**config.mk**
```make
export PLATFORM = asap7
export DESIGN_NAME = sram_ctrl
export DESIGN_NICKNAME = d
export VERILOG_FILES = /design/src/rtl/sram_ctrl.sv
export SDC_FILE = /design/constraint.sdc
export NUM_CORES = 1
export LEC_CHECK = 0
export BUFFER_PORTS_ARGS = -buffer_cell BUFx2_ASAP7_75t_R
export CORE_UTILIZATION = 30
export CORNER = TC
export DETAILED_ROUTE_END_ITERATION = 10
export PLACE_DENSITY = 0.55
export SLEW_MARGIN = 20
export SYNTH_ARGS = -nofsm -noshare
export SYNTH_HDL_FRONTEND = slang
export SYNTH_SLANG_ARGS = --single-unit
```
**constraint.sdc**
```tcl
# times in ps, capacitances in fF
create_clock -name clk -period 550 [get_ports clk]
set_clock_uncertainty 20 [all_clocks]
set_input_delay 27.5 -clock clk [delete_from_list [all_inputs] [get_ports clk]]
set_output_delay 27.5 -clock clk [all_outputs]
set_load 1 [all_outputs]
```
**src/rtl/sram_ctrl.sv**
```systemverilog
// Handshaked controller for an asynchronous 16-bit SRAM: read, full write and
// byte-masked read-modify-write cycles with programmable strobe and turnaround widths.
module sram_ctrl #(
  parameter int unsigned ADDR_W      = 19,
  parameter int unsigned DATA_W      = 16,
  parameter int unsigned WAIT_CYCLES = 2,
  parameter int unsigned TURN_CYCLES = 1
) (
  input  logic              clk,
  input  logic              reset,
  input  logic              req_valid,
  output logic              req_ready,
  input  logic              req_we,
  input  logic [1:0]        req_be,
  input  logic [ADDR_W-1:0] req_addr,
  input  logic [DATA_W-1:0] req_wdata,
  output logic              rsp_valid,
  output logic [DATA_W-1:0] rsp_rdata,
  output logic [ADDR_W-1:0] ADR,
  output logic [DATA_W-1:0] dat_out,
  output logic              dat_oe,
  input  logic [DATA_W-1:0] dat_in,
  output logic              RAMCS,
  output logic              RAMOE,
  output logic              RAMWE
);

  // One counter serves both the strobe phase and the turnaround phase.
  localparam int unsigned MAX_CYC   = (WAIT_CYCLES > TURN_CYCLES) ? WAIT_CYCLES : TURN_CYCLES;
  localparam int unsigned CNT_W     = $clog2(MAX_CYC + 1);
  localparam logic [CNT_W-1:0] WAIT_LOAD = CNT_W'(WAIT_CYCLES - 1);
  localparam logic [CNT_W-1:0] TURN_LOAD = CNT_W'(TURN_CYCLES - 1);

  typedef enum logic [2:0] {
    IDLE     = 3'd0,
    RD       = 3'd1,
    WR_SETUP = 3'd2,
    WR       = 3'd3,
    WR_HOLD  = 3'd4,
    TURN     = 3'd5
  } state_t;

  state_t            state;
  logic [CNT_W-1:0]  cnt;
  logic [1:0]        be_q;
  logic [DATA_W-1:0] wdata_q;
  logic              rmw_q;
  logic [DATA_W-1:0] merged_c;

  // Enabled lanes take the new write data, the others keep the word read back.
  assign merged_c = {be_q[1] ? wdata_q[15:8] : dat_in[15:8],
                     be_q[0] ? wdata_q[7:0]  : dat_in[7:0]};

  always_ff @(posedge clk or posedge reset) begin
    if (reset) begin
      state     <= IDLE;
      cnt       <= '0;
      be_q      <= '0;
      wdata_q   <= '0;
      rmw_q     <= 1'b0;
      req_ready <= 1'b0;
      rsp_valid <= 1'b0;
      rsp_rdata <= '0;
      ADR       <= '0;
      dat_out   <= '0;
      dat_oe    <= 1'b0;
      RAMCS     <= 1'b1;
      RAMOE     <= 1'b1;
      RAMWE     <= 1'b1;
    end else begin
      rsp_valid <= 1'b0;
      case (state)
        IDLE: begin
          req_ready <= 1'b1;
          if (req_valid && req_ready) begin
            req_ready <= 1'b0;
            ADR       <= req_addr;
            be_q      <= req_be;
            wdata_q   <= req_wdata;
            rmw_q     <= 1'b0;
            if (!req_we || req_be == 2'b01 || req_be == 2'b10) begin
              // Partial writes start with a read of the current word.
              state <= RD;
              cnt   <= WAIT_LOAD;
              rmw_q <= req_we;
              RAMCS <= 1'b0;
              RAMOE <= 1'b0;
            end else if (req_be == 2'b11) begin
              state   <= WR_SETUP;
              RAMCS   <= 1'b0;
              dat_oe  <= 1'b1;
              dat_out <= req_wdata;
            end else begin
              state     <= TURN;
              cnt       <= TURN_LOAD;
              rsp_valid <= 1'b1;
            end
          end
        end
        RD: begin
          if (cnt == '0) begin
            RAMOE <= 1'b1;
            if (rmw_q) begin
              state   <= WR_SETUP;
              dat_out <= merged_c;
              dat_oe  <= 1'b1;
            end else begin
              state     <= TURN;
              cnt       <= TURN_LOAD;
              rsp_rdata <= dat_in;
              rsp_valid <= 1'b1;
              RAMCS     <= 1'b1;
            end
          end else begin
            cnt <= cnt - CNT_W'(1);
          end
        end
        WR_SETUP: begin
          state <= WR;
          cnt   <= WAIT_LOAD;
          RAMWE <= 1'b0;
        end
        WR: begin
          if (cnt == '0) begin
            state <= WR_HOLD;
            RAMWE <= 1'b1;
          end else begin
            cnt <= cnt - CNT_W'(1);
          end
        end
        WR_HOLD: begin
          state     <= TURN;
          cnt       <= TURN_LOAD;
          rsp_valid <= 1'b1;
          RAMCS     <= 1'b1;
          dat_oe    <= 1'b0;
        end
        TURN: begin
          if (cnt == '0) begin
            state     <= IDLE;
            req_ready <= 1'b1;
          end else begin
            cnt <= cnt - CNT_W'(1);
          end
        end
        default: begin
          state  <= IDLE;
          RAMCS  <= 1'b1;
          RAMOE  <= 1'b1;
          RAMWE  <= 1'b1;
          dat_oe <= 1'b0;
        end
      endcase
    end
  end

endmodule

```
# Word-level counts from Yosys, hierarchy flattened
# Cells that the tools add are included.
word_totals:
  inputBits: 57
  mem_bits_ro: 0
  regBits: 81
  latchBits: 0
  ram_bits: 0
  memories: 0
op_classes:
  mux: 49
  n_reduce_logical: 23
  n_eq_ne: 21
  multipliers: 0
  shift: 0
  add_sub_neg: 1
  bitwise_logic: 4
  magnitude_cmp: 0
  n_div: 0
op_table:
  columns: ["operator", "count"]
  rows:
  - ["$mux 16", 5]
  - ["$pmux 16 s2", 1]
  - ["$mux 3", 7]
  - ["$mux 1", 20]
  - ["$ne 2x2->1 const B", 10]
  - ["$pmux 3 s6", 1]
  - ["$mux 8", 2]
  - ["$pmux 1 s3", 5]
  - ["$mux 2", 6]
  - ["$reduce_and 6->1", 2]
  - ["$pmux 2 s5", 1]
  - ["$reduce_and 5->1", 2]
  - ["$ne 3x3->1 const B", 3]
  - ["$reduce_and 4->1", 2]
  - ["$reduce_or 4->1", 2]
  - ["$eq 3x2->1 const B", 2]
  - ["$eq 3x3->1 const B", 2]
  - ["$reduce_and 2->1", 3]
  - ["$reduce_bool 5->1", 1]
  - ["$eq 2x2->1 const B", 2]
  - ["$not 1->1", 4]
  - ["$reduce_bool 2->1", 2]
  - ["$eq 3x1->1 const B", 1]
  - ["$logic_not 3->1", 1]
  - ["other kinds (10)", 11]

# Logic depth before layout (Yosys ltp)
# Gate-level depths: netlist (run 1).
logic_depth:
  depth_word: 6
  depth_mapped: 8
  depth_no_buf: 5

# Worst setup path before layout (run 1)
# OpenSTA, ideal clock, no wires.
synth_path:
  kind: "flip-flop to flip-flop"
  startpoint: "register state[1]"
  endpoint: "register dat_out[1]"
  arrival_ps: 270.9
  synth_period_minus_slack_ps: 314.4
  n_path_buf: 2
  slack_ps: 235.6
  required_ps: 506.5
  stages_incl_launch_ff: 8
  cell_sequence: "DFFASRHQNx1 > NAND3x2 > AO21x2 > BUFx6f > AND5x2 > NAND2x2 > BUFx12f > AOI21x1"
synth_via:
  elab_chain_cells: 3
synth_lines:
  columns: ["element", "line", "text"]
  rows:
  - ["from (decl)", "43", "state_t state;"]
  - ["from (signal assigned)", "56", "state <= IDLE;"]
  - ["from (signal assigned)", "83", "state <= RD;"]
  - ["from (signal assigned)", "89", "state <= WR_SETUP;"]
  - ["$eq 3x1->1 / $logic_not 3->1 (equally long branches)", "72", "case (state)"]
  - ["$ne 2x2->1 (no line) / $reduce_bool 2->1 (equally long branches)", null, null]
  - ["$reduce_and 6->1 (no line)", null, null]
  - ["to (signal assigned)", "92", "dat_out <= req_wdata;"]
  - ["to (signal assigned)", "105", "dat_out <= merged_c;"]
  - ["to (decl)", "20", "output logic [DATA_W-1:0] dat_out,"]
# Parallel ways exist; a longest one is shown, timed or not.
# A chain may end at the register's enable or synchronous reset.

# Final worst setup path (run 1)
layout_path:
  startpoint: "register state[2]"
  endpoint: "register dat_oe"
layout_via:
  elab_chain_cells: 4
layout_lines:
  columns: ["element", "line", "text"]
  rows:
  - ["$eq 3x3->1 / $eq 3x2->1 (equally long branches)", "72", null]
  - ["$reduce_or 3->1 (no line)", null, null]
  - ["$not 1->1 (no line)", null, null]
  - ["$reduce_and 6->1 (no line)", null, null]
  - ["to (signal assigned)", "66", "dat_oe <= 1'b0;"]
  - ["to (signal assigned)", "91", "dat_oe <= 1'b1;"]
  - ["to (signal assigned)", "106", "dat_oe <= 1'b1;"]
  - ["to (decl)", "21", "output logic dat_oe,"]
# Parallel ways exist; a longest one is shown, timed or not.

==> results.cfg, run 1 <==
[sta]
fin_crit_sh_pct = 78.4
relSlewSlack_pct = 46.4
slew_viol_final = 0
rsz0062_at_grt = no
finalSetupViolations = 0
worst_pin_slew_ps = 171
hold_viol = 0
fmax_mhz = 2320
timing.setup.tns_ps = 0
min_period_ps = 431

[pwr]
powerDensity_nw_per_um2 = 12700
ir_drop_uv = 3330
p_leak_nw = 59.4

[global_route]
grtUsageTotal_pct = 7.08
gr-usage-m4_pct = 2.17
overflow = 0
m2_usage_pct = 16.2
grt_pass1_wl_um = 2470
grt_max_degree = 49
grt-busiest-layer = M2
grt_pass1_vias = 5173
use_m3_pct = 13.8

[route]
routed_wl_um = 1550
drc = 0
wl_m4_um = 125
drt_iter0_drc = 119
drt-vias-per-instance = 5.93
m2_length_um = 617
ant_nets = 0
drtPass1Iterations = 3
vias = 5316
route.m3.wl_um = 741
drt-wirelength-per-cell_um = 1.73

[final_layout]
final_area_um2 = 88.5
syn_to_final_growth_pct = 40.5
antenna_cells = 0
final_common_cell = BUFx2
most-common-layout-cells = BUFx2 (276), DFFASRHQNx1 (81), TIEHIx1 (81), NAND2x1 (69), INVx1 (68)
nNetsFinal = 843
layout-drive-gt1-share_pct = 48.4

[hold_path]
hp-class = in2async

[setup_path]
worstPathRequired_ps = 576
critPathKind = reg2reg
reg2reg_depth = 5
r2r-start = state[2]$_DFFE_PP0P_
worstSetupStartpointType = flip-flop
r2r-end = dat_oe$_DFFE_PP0P_
worstSetupEndpointType = flip-flop
critPathMaxFanout = 18
regToRegSetupSlack_ps = 119
arrival_ps = 456

[floorplanning]
die_w_um = 16.5
ioPinCount = 114
chipHeight_um = 16.5
placementRows = 53
core_area_um2 = 206
dieArea_um2 = 272
start_util_pct = 30.5

[clock_network]
cts_htree_levels = 3
clk_latency_ps = 65
cts_buffers = 9
path_clk_slew_ps = 26
cts_resized = 0
clockBufferDepth = 2
cts_sinks = 81
cts_tree = done
root_buffer = BUFx4

[placed_design]
place_congestion = 0.554
dp_hpwl_um = 1040
dpl_cell_area_um2 = 75.1
numPortBuffers = 113

[synth]
yosys_warnings = 1
yosysTopAreaCell = DFFASRHQNx1
syn-cell-area_um2 = 63.0
synthCells = 449
ys_seq_elements = 81
postSynth.topFlopCell = DFFASRHQNx1
avgSynthCellArea_um2 = 0.140
synth_top_area_share_pct = 48.8
seq_area_frac_synth_pct = 48.8
async_reset_ff_share_pct = 100
synth_area_leaders = DFFASRHQNx1 (49%), NAND2x1 (9.6%), OA21x2 (9.2%)
synth_cell_types = 36

[outcome]
status = finished clean

[flow_run]
drv_cap = 0
==> cells in the mapped netlist (all sizes together) (2+ instances only) <==
library cell,number
AOI21,10
AND2,4
NAND2,71
OA21,57
AND4,11
AND3,4
OA211,10
INV,71
OR2,4
OR3,5
AO32,3
AO21,52
OAI21,10
DFFASRHQN,81
NOR2,11
BUF,33
AO22,2
==> metrics by stage <==
stage	hold slack, ps	setup slack (ps)	util, %	power, W	instances
floorplan	18.2	190	-	0.000855	529
detailed placement	34.8	131	36.4	0.000940	719
CTS	-34.8	126	42.5	0.00113	884
global placement	34.8	137	36.4	0.000936	719
finish	1.49	119	42.9	0.00113	896
global route	0.231	108	42.9	0.00117	896
==> kinds of logic (layout without fill, tap and decap cells) <==
logic type / after synthesis / in the layout / synth area share (%)
and+or+nand+nor: 113 / 113 / 16.9
adders and majority gates: 1 / 1 / 0.208
DFF: 81 / 81 / 48.8
AOI/OAI and AO/OA: 148 / 148 / 24.0
buffers and inverters: 104 / 365 / 9.79
xor gates and xnor gates: 1 / 1 / 0.255
other: 1 / 81 / 0.0694
==> state kept, by name, indices dropped and copies added (netlist names) <==
| name | flops |
|---|---|
| ADR | 19 |
| RAMCS | 1 |
| RAMOE | 1 |
| RAMWE | 1 |
| be_q | 2 |
| cnt | 2 |
| dat_oe | 1 |
| dat_out | 16 |
| req_ready | 1 |
| rmw_q | 1 |
| rsp_rdata | 16 |
| rsp_valid | 1 |
| state | 3 |
| wdata_q | 16 |
==> critical path, cell delays in order (launching register included) <==
cell         delay, ps
DFFASRHQNx1        123
NAND2x2             46
OR3x1               30
AND3x1              85
NAND2x2             63
NAND2x1             31
==> where the power goes <==
group	switching, W	total, W	internal [W]
sequential	0.0000817	0.000388	0.000306
clock	0.0000633	0.000106	0.0000424
combinational	0.000289	0.000631	0.000342
==> repair_timing <==
action                    4_1_cts  5_1_grt
hold endpoints to repair      102       37
hold buffers                  150       12
setup buffers                   0        0
==> how the worst max path moves through the flow <==
stage / from / end / slack (ps) / depth (start not counted)
3_3_place_gp: state[2]$_DFFE_PP0P_ / dat_oe$_DFFE_PP0P_ / 137 / 5
2_1_floorplan: reset / RAMCS$_DFFE_PP1P_ / 190 / 1
6_report: state[2]$_DFFE_PP0P_ / dat_oe$_DFFE_PP0P_ / 119 / 5
4_1_cts: state[2]$_DFFE_PP0P_ / dat_oe$_DFFE_PP0P_ / 126 / 5
3_5_place_dp: state[2]$_DFFE_PP0P_ / dat_oe$_DFFE_PP0P_ / 131 / 5
5_1_grt: state[2]$_DFFE_PP0P_ / dat_oe$_DFFE_PP0P_ / 108 / 5
==> layer usage <==
| layer | up-vias | part of all wire, % |
|---|---|---|
| M7 | - | 0 |
| M6 | 0 | 0 |
| M5 | 0 | 4.0 |
| M4 | 64 | 8.1 |
| M3 | 273 | 48 |
| M2 | 2935 | 40 |
| M1 | 2044 | - |
==> cell type report <==
type,count,area [µm²]
Clock buffer,11,1.20
Sequential cell,81,30.7
Clock inverter,4,0.335
Timing Repair Buffer,279,20.4
Multi-Input combinational cell,263,26.1
Tap cell,106,3.09
Tie cell,81,3.54
Inverter,71,3.15
Fill cell,1100,118
Power figures use the tool's default switching activity.
==> run 2, diff against run 1 <==
--- a/config.mk
+++ b/config.mk
@@ -5,6 +5,7 @@
 export SDC_FILE = /design/constraint.sdc
 export NUM_CORES = 1
 export LEC_CHECK = 0
+export ABC_AREA = 1
 export BUFFER_PORTS_ARGS = -buffer_cell BUFx2_ASAP7_75t_R
 export CORE_UTILIZATION = 30
 export CORNER = TC
==> constraint.sdc (replaced) <==
# times in ps, capacitances in fF
create_clock -name clk -period 400 [get_ports clk]
set_clock_uncertainty 20 [all_clocks]
set_input_delay 20 -clock clk [delete_from_list [all_inputs] [get_ports clk]]
set_output_delay 20 -clock clk [all_outputs]
set_load 1 [all_outputs]
==> run 2 against run 1 <==
Against the previous run:
- register-to-register slack worse by 51 ps
- highest routed layer unchanged
- largest cell class unchanged
- sequential power is 19% higher
- clock-buffer cell count stayed put
- routed wire length is 1.6% higher
- critical path type unchanged
- utilization is 0.93 points higher
- first-iteration DRC count is 11% lower
==> results.cfg, run 2 <==
[route]
wl_m4_um = 106
vias = 5338
drt-vias-per-instance = 5.75
drt_iter0_drc = 106
ant_nets = 0
route.m3.wl_um = 768
routed_wl_um = 1570
drtPass1Iterations = 4
drt-wirelength-per-cell_um = 1.69
m2_length_um = 625
drc = 0

[setup_path]
worstSetupEndpointType = flip-flop
critPathMaxFanout = 33
arrival_ps = 360
critPathKind = reg2reg
worstPathRequired_ps = 428
worstSetupStartpointType = flip-flop

[placed_design]
dp_hpwl_um = 1120
numPortBuffers = 113
dpl_cell_area_um2 = 77.9
place_congestion = 0.542
pre_cts_slack_ps = 70.6

[final_layout]
syn_to_final_growth_pct = 42.8
multi_input_area_um2 = 27.7
seq_area_um2 = 30.7
most-common-layout-cells = BUFx2 (278), DFFASRHQNx1 (81), TIEHIx1 (81), INVx1 (68), AO21x1 (54)
nNetsFinal = 876
final_common_cell = BUFx2
layout-drive-gt1-share_pct = 43.5
final_area_um2 = 91.4
largest_reg_flops = 19
top_register = ADR
antenna_cells = 0
nFillCells = 1071

[synth]
ys_seq_elements = 81
seq_area_frac_synth_pct = 48.0
ys_top_cells_by_count = DFFASRHQNx1 (81), INVx1 (69), AO21x1 (54)
synthCells = 464
syn-cell-area_um2 = 64.0
synth_area_leaders = DFFASRHQNx1 (48%), OAI21x1 (8.2%), AO21x1 (7.4%)
postSynth.topFlopCell = DFFASRHQNx1
avgSynthCellArea_um2 = 0.138
yosysTopAreaCell = DFFASRHQNx1
async_reset_ff_share_pct = 100
yosys_warnings = 1
synth_top_area_share_pct = 48.0
synth_cell_types = 25
synthMostInstantiatedCell = DFFASRHQNx1

[sta]
worst_slack_ps = 67.9
finalSetupViolations = 0
worst_pin_slew_ps = 221
hold_viol = 0
relSlewSlack_pct = 31.1
timing.setup.tns_ps = 0
slew_viol_final = 0
fin_crit_sh_pct = 83.0
rsz0062_at_grt = no
min_period_ps = 332
fmax_mhz = 3010

[floorplanning]
die_w_um = 16.6
ioPinCount = 114
core_area_um2 = 209
placementRows = 53
chipHeight_um = 16.6
dieArea_um2 = 276
start_util_pct = 30.7

[clock_network]
cts_sinks = 81
cts_tree = done
clk_latency_ps = 64
cts_buffers = 9
postCtsSetupBuffers = 0
cts_htree_levels = 3
clockBufferDepth = 2
path_clk_slew_ps = 26
root_buffer = BUFx4

[pwr]
finalPower_w = 0.00145
power_frac_clock_pct = 9.8
p_switching_w = 0.000594
p_comb_share_pct = 58.2
p_seq_share_pct = 32.0
powerDensity_nw_per_um2 = 15800
p_leak_nw = 63.1
p_int_w = 0.000852
swShare_pct = 41.1
ir_drop_uv = 5580

[global_route]
grtUsageTotal_pct = 7.08
grt_pass1_wl_um = 2540
overflow = 0
grt_max_degree = 46
grt_pass1_vias = 5185

[outcome]
status = finished clean

[hold_path]
hp-class = in2reg

[flow_run]
drv_cap = 0
## run 2: cells by family (layout without fill, tap and decap cells)
logic type / after synthesis / in the layout / synth area share [%]
compound gates: 142 / 142 / 22.7
xor+xnor: 1 / 1 / 0.250
buf+inv: 99 / 378 / 8.79
flops: 81 / 81 / 48.0
other cells: 1 / 81 / 0.0683
simple gates: 140 / 140 / 20.2
## run 2: cell type report
class	instances	share of cell area, %
clock inverters	4	0.367
clock buffers	11	1.31
well taps	106	3.38
flip-flops and latches	81	33.6
tie cells	81	3.88
inverters	72	3.54
repair buffers	291	23.7
multi-input cells	283	30.3
## run 2: worst paths after layout
path | startpoint | to | slack, ps | cells past startpoint
max | state[2]$_DFFE_PP0P_ | rsp_rdata[3]$_DFFE_PP0P_ | 68 | 8
min | req_wdata[3] | dat_out[3]$_DFFE_PP0P_ | 5 | 6
max reg2reg | state[2]$_DFFE_PP0P_ | rsp_rdata[3]$_DFFE_PP0P_ | 68 | 8
min reg2reg | cnt[1]$_DFFE_PP0P_ | cnt[1]$_DFFE_PP0P_ | 34 | 1
max in group asynchronous | reset | ADR[11]$_DFFE_PP0P_ | 233 | 5
min in group asynchronous | reset | ADR[2]$_DFFE_PP0P_ | 12 | 4
## run 2: worst max-delay path: stages, from the launching register on
cell         delay, ps
DFFASRHQNx1         72
NAND2x2             32
NOR2x2              22
NAND2x1             25
NOR2x1              16
BUFx3               42
NOR2x1              22
AO21x1              21
BUFx2               19
## run 2: through the flow
stage	utilization [%]	cells	hold slack [ps]
3_3_place_gp	37.4	750	27.4
3_5_place_dp	37.4	750	27.4
4_1_cts	43.5	921	-34.7
6_report	43.8	929	5.15
5_1_grt	43.8	929	0.688
2_1_floorplan	-	544	7.90
## run 2: repair_timing
action	in CTS	in global routing
gates resized for setup	0	0
hold endpoints to repair	113	46
endpoints found under the setup margin	0	0
hold buffers	156	8
## run 2: power by group through the flow
stage	combinational [W]	sequential [W]	clock (W)
after floorplan	0.000622	0.000447	0
after global placement	0.000747	0.000470	0
after detailed placement	0.000753	0.000471	0
after CTS	0.000843	0.000464	0.000147
after global routing	0.000888	0.000470	0.000153
final	0.000842	0.000463	0.000141
## run 2: metal layers
metal	track usage, %	part of all wire, %
M2	15.8	40
M3	14.1	49
M4	1.86	6.8
M5	2.87	4.5
M6	0	0
M7	0	0
==> run 3, diff against run 2 <==
--- a/config.mk
+++ b/config.mk
@@ -10,7 +10,7 @@
 export CORE_UTILIZATION = 30
 export CORNER = TC
 export DETAILED_ROUTE_END_ITERATION = 10
-export PLACE_DENSITY = 0.55
+export PLACE_DENSITY = 0.57
 export SLEW_MARGIN = 20
 export SYNTH_ARGS = -nofsm -noshare
 export SYNTH_HDL_FRONTEND = slang
==> constraint.sdc (replaced) <==
# times in ps, capacitances in fF
create_clock -name clk -period 300 [get_ports clk]
set_clock_uncertainty 20 [all_clocks]
set_input_delay 15 -clock clk [delete_from_list [all_inputs] [get_ports clk]]
set_output_delay 15 -clock clk [all_outputs]
set_load 1 [all_outputs]
==> run 3 against run 2 <==
Against the previous run:
- flip-flop and latch count stayed put
- critical path depth decreased by 1
- worst hold slack worse by 1.6 ps
- critical path type unchanged
- sequential power is 29% higher
==> results.cfg, run 3 (synthesized netlist as in run 2, its figures left out) <==
[placed_design]
pre_cts_slack_ps = 1.50
dp.cells = 761
numPortBuffers = 113
place_congestion = 0.550
dp_hpwl_um = 1200

[final_layout]
antenna_cells = 0
top_register = ADR
layout-drive-gt1-share_pct = 46.2
instances_no_fill = 970
syn_to_final_growth_pct = 48.3
final_common_cell = BUFx2
nNetsFinal = 916
most-common-layout-cells = BUFx2 (303), DFFASRHQNx1 (81), TIEHIx1 (81), INVx1 (68), AO21x1 (54)
largest_reg_flops = 19
nFillCells = 1087

[floorplanning]
ioPinCount = 114
chipHeight_um = 16.6
dieArea_um2 = 276
die_w_um = 16.6
start_util_pct = 30.7
placementRows = 53
core_area_um2 = 209

[sta]
fmax_mhz = 3430
hold_viol = 0
relSlewSlack_pct = 57.2
worst_slack_ps = 8.39
worst_pin_slew_ps = 137
finalSetupViolations = 0
min_period_ps = 292
slew_viol_final = 0
timing.setup.tns_ps = 0
fin_crit_sh_pct = 97.2

[hold_path]
whs_endpoint = rsp_rdata[9]$_DFFE_PP0P_
hp-class = in2reg
hold_depth = 5
hp-start = dat_in[9]

[setup_path]
critPathMaxFanout = 25
critPathKind = reg2reg
cp_cell_sequence = NAND2x2, NOR2x2, NAND2x1, NOR2x1, BUFx6f, NOR2x1, AO21x1
r2r-end = rsp_rdata[4]$_DFFE_PP0P_
r2r-start = state[1]$_DFFE_PP0P_
critical_path.max_stage_delay_ps = 73
reg2reg_depth = 7
arrival_ps = 321
crit_slowest_cell = DFFASRHQNx1
worstPathRequired_ps = 329
crit_buf_inv = 1
critPathTopFamily = simple AND/OR/NAND/NOR gates
regToRegSetupSlack_ps = 8
worst_path_most_repeated_cell = NOR2x1
worstSetupStartpointType = flip-flop
worstSetupEndpointType = flip-flop

[route]
drt_iter0_drc = 95
drt-wirelength-per-cell_um = 1.77
drc = 0
drt-vias-per-instance = 5.74
ant_nets = 0
routed_wl_um = 1720
vias = 5568
drtPass1Iterations = 4

[clock_network]
cts_htree_levels = 3
clockBufferDepth = 2
clk_latency_ps = 65
cts_buffers = 9
path_clk_slew_ps = 26
cts_tree = done
cts_sinks = 81
root_buffer = BUFx4

[global_route]
grt_pass1_vias = 5345
grt-busiest-layer = M2
grt_pass1_wl_um = 2640
gr-usage-m4_pct = 1.97
grt_max_degree = 35
overflow = 0
use_m3_pct = 15.2
m2_usage_pct = 16.1
grtUsageTotal_pct = 7.47

[flow_run]
drv_cap = 0

[pwr]
p_seq_share_pct = 31.1
ir_drop_uv = 4710
p_comb_share_pct = 58.2
p_switching_w = 0.000797
swShare_pct = 41.4
p_int_w = 0.00113
powerDensity_nw_per_um2 = 20300
p_leak_nw = 67.3
power_frac_clock_pct = 10.7

[outcome]
status = finished clean
-- run 3: changes by cell type in the layout (fill, tap and decap cells not counted), sizes merged --
cell  before  now
BUF      302  344
INV       76   75
-- run 3: repair_timing --
item | 4_1_cts | 5_1_grt
hold buffers | 157 | 31
setup buffers | 0 | 5
gates resized for setup | 0 | 1
endpoints found under the setup margin | 0 | 27
endpoints found under the hold margin | 108 | 24
-- run 3: worst reg2reg max path, stage by stage, from the launching register on --
cell and delay [ps]:
DFFASRHQNx1 73, NAND2x2 31, NOR2x2 23, NAND2x1 31, NOR2x1 23, BUFx6f 31, NOR2x1 24, AO21x1 19
-- run 3: worst max path at each step --
stage / from / depth (start not counted) / slack, ps / to
2_1_floorplan: state[2]$_DFFE_PP0P_ / 10 / -16 / dat_out[15]$_DFFE_PP0P_
3_3_place_gp: state[0]$_DFFE_PP0P_ / 8 / 7 / dat_out[14]$_DFFE_PP0P_
3_5_place_dp: state[0]$_DFFE_PP0P_ / 8 / 2 / dat_oe$_DFFE_PP0P_
4_1_cts: state[0]$_DFFE_PP0P_ / 8 / 2 / dat_out[11]$_DFFE_PP0P_
5_1_grt: state[2]$_DFFE_PP0P_ / 7 / -0.4 / rsp_rdata[4]$_DFFE_PP0P_
6_report: state[1]$_DFFE_PP0P_ / 7 / 8 / rsp_rdata[4]$_DFFE_PP0P_
-- run 3: power by group through the flow --
stage | Sequential [W] | Clock [W] | Combinational (W)
2_1_floorplan | 0.000595 | 0 | 0.000832
3_3_place_gp | 0.000608 | 0 | 0.00105
3_5_place_dp | 0.000609 | 0 | 0.00106
4_1_cts | 0.000599 | 0.000210 | 0.00110
5_1_grt | 0.000607 | 0.000219 | 0.00118
6_report | 0.000599 | 0.000205 | 0.00112
-- run 3: layer usage --
metal	vias to the layer above	routed length (µm)
M1	2177	-
M2	3029	648
M3	278	862
M4	84	120
M5	0	89
M6	0	0
M7	-	0
-- run 3: final cells by class --
class / instances / area [µm²] / area share (%)
repair buffers: 331 / 25.0 / 26.3
clock buffers: 13 / 1.44 / 1.52
clock inverters: 3 / 0.277 / 0.292
multi-input cells: 283 / 27.7 / 29.1
tie cells: 81 / 3.54 / 3.73
inverters: 72 / 3.25 / 3.42
flip-flops and latches: 81 / 30.7 / 32.3
well taps: 106 / 3.09 / 3.25
-- run 3: stage by stage --
step           total power, W  cell area (µm²)  hold WS (ps)  utilization, %
3_5_place_dp          0.00167             79.0          23.2            37.9
5_1_grt               0.00201             95.0         0.296            45.5
3_3_place_gp          0.00166             79.0          22.4            37.9
2_1_floorplan         0.00143             67.6          2.90               -
4_1_cts               0.00191             92.2         -19.5            44.2
6_report              0.00193             95.0          3.58            45.5
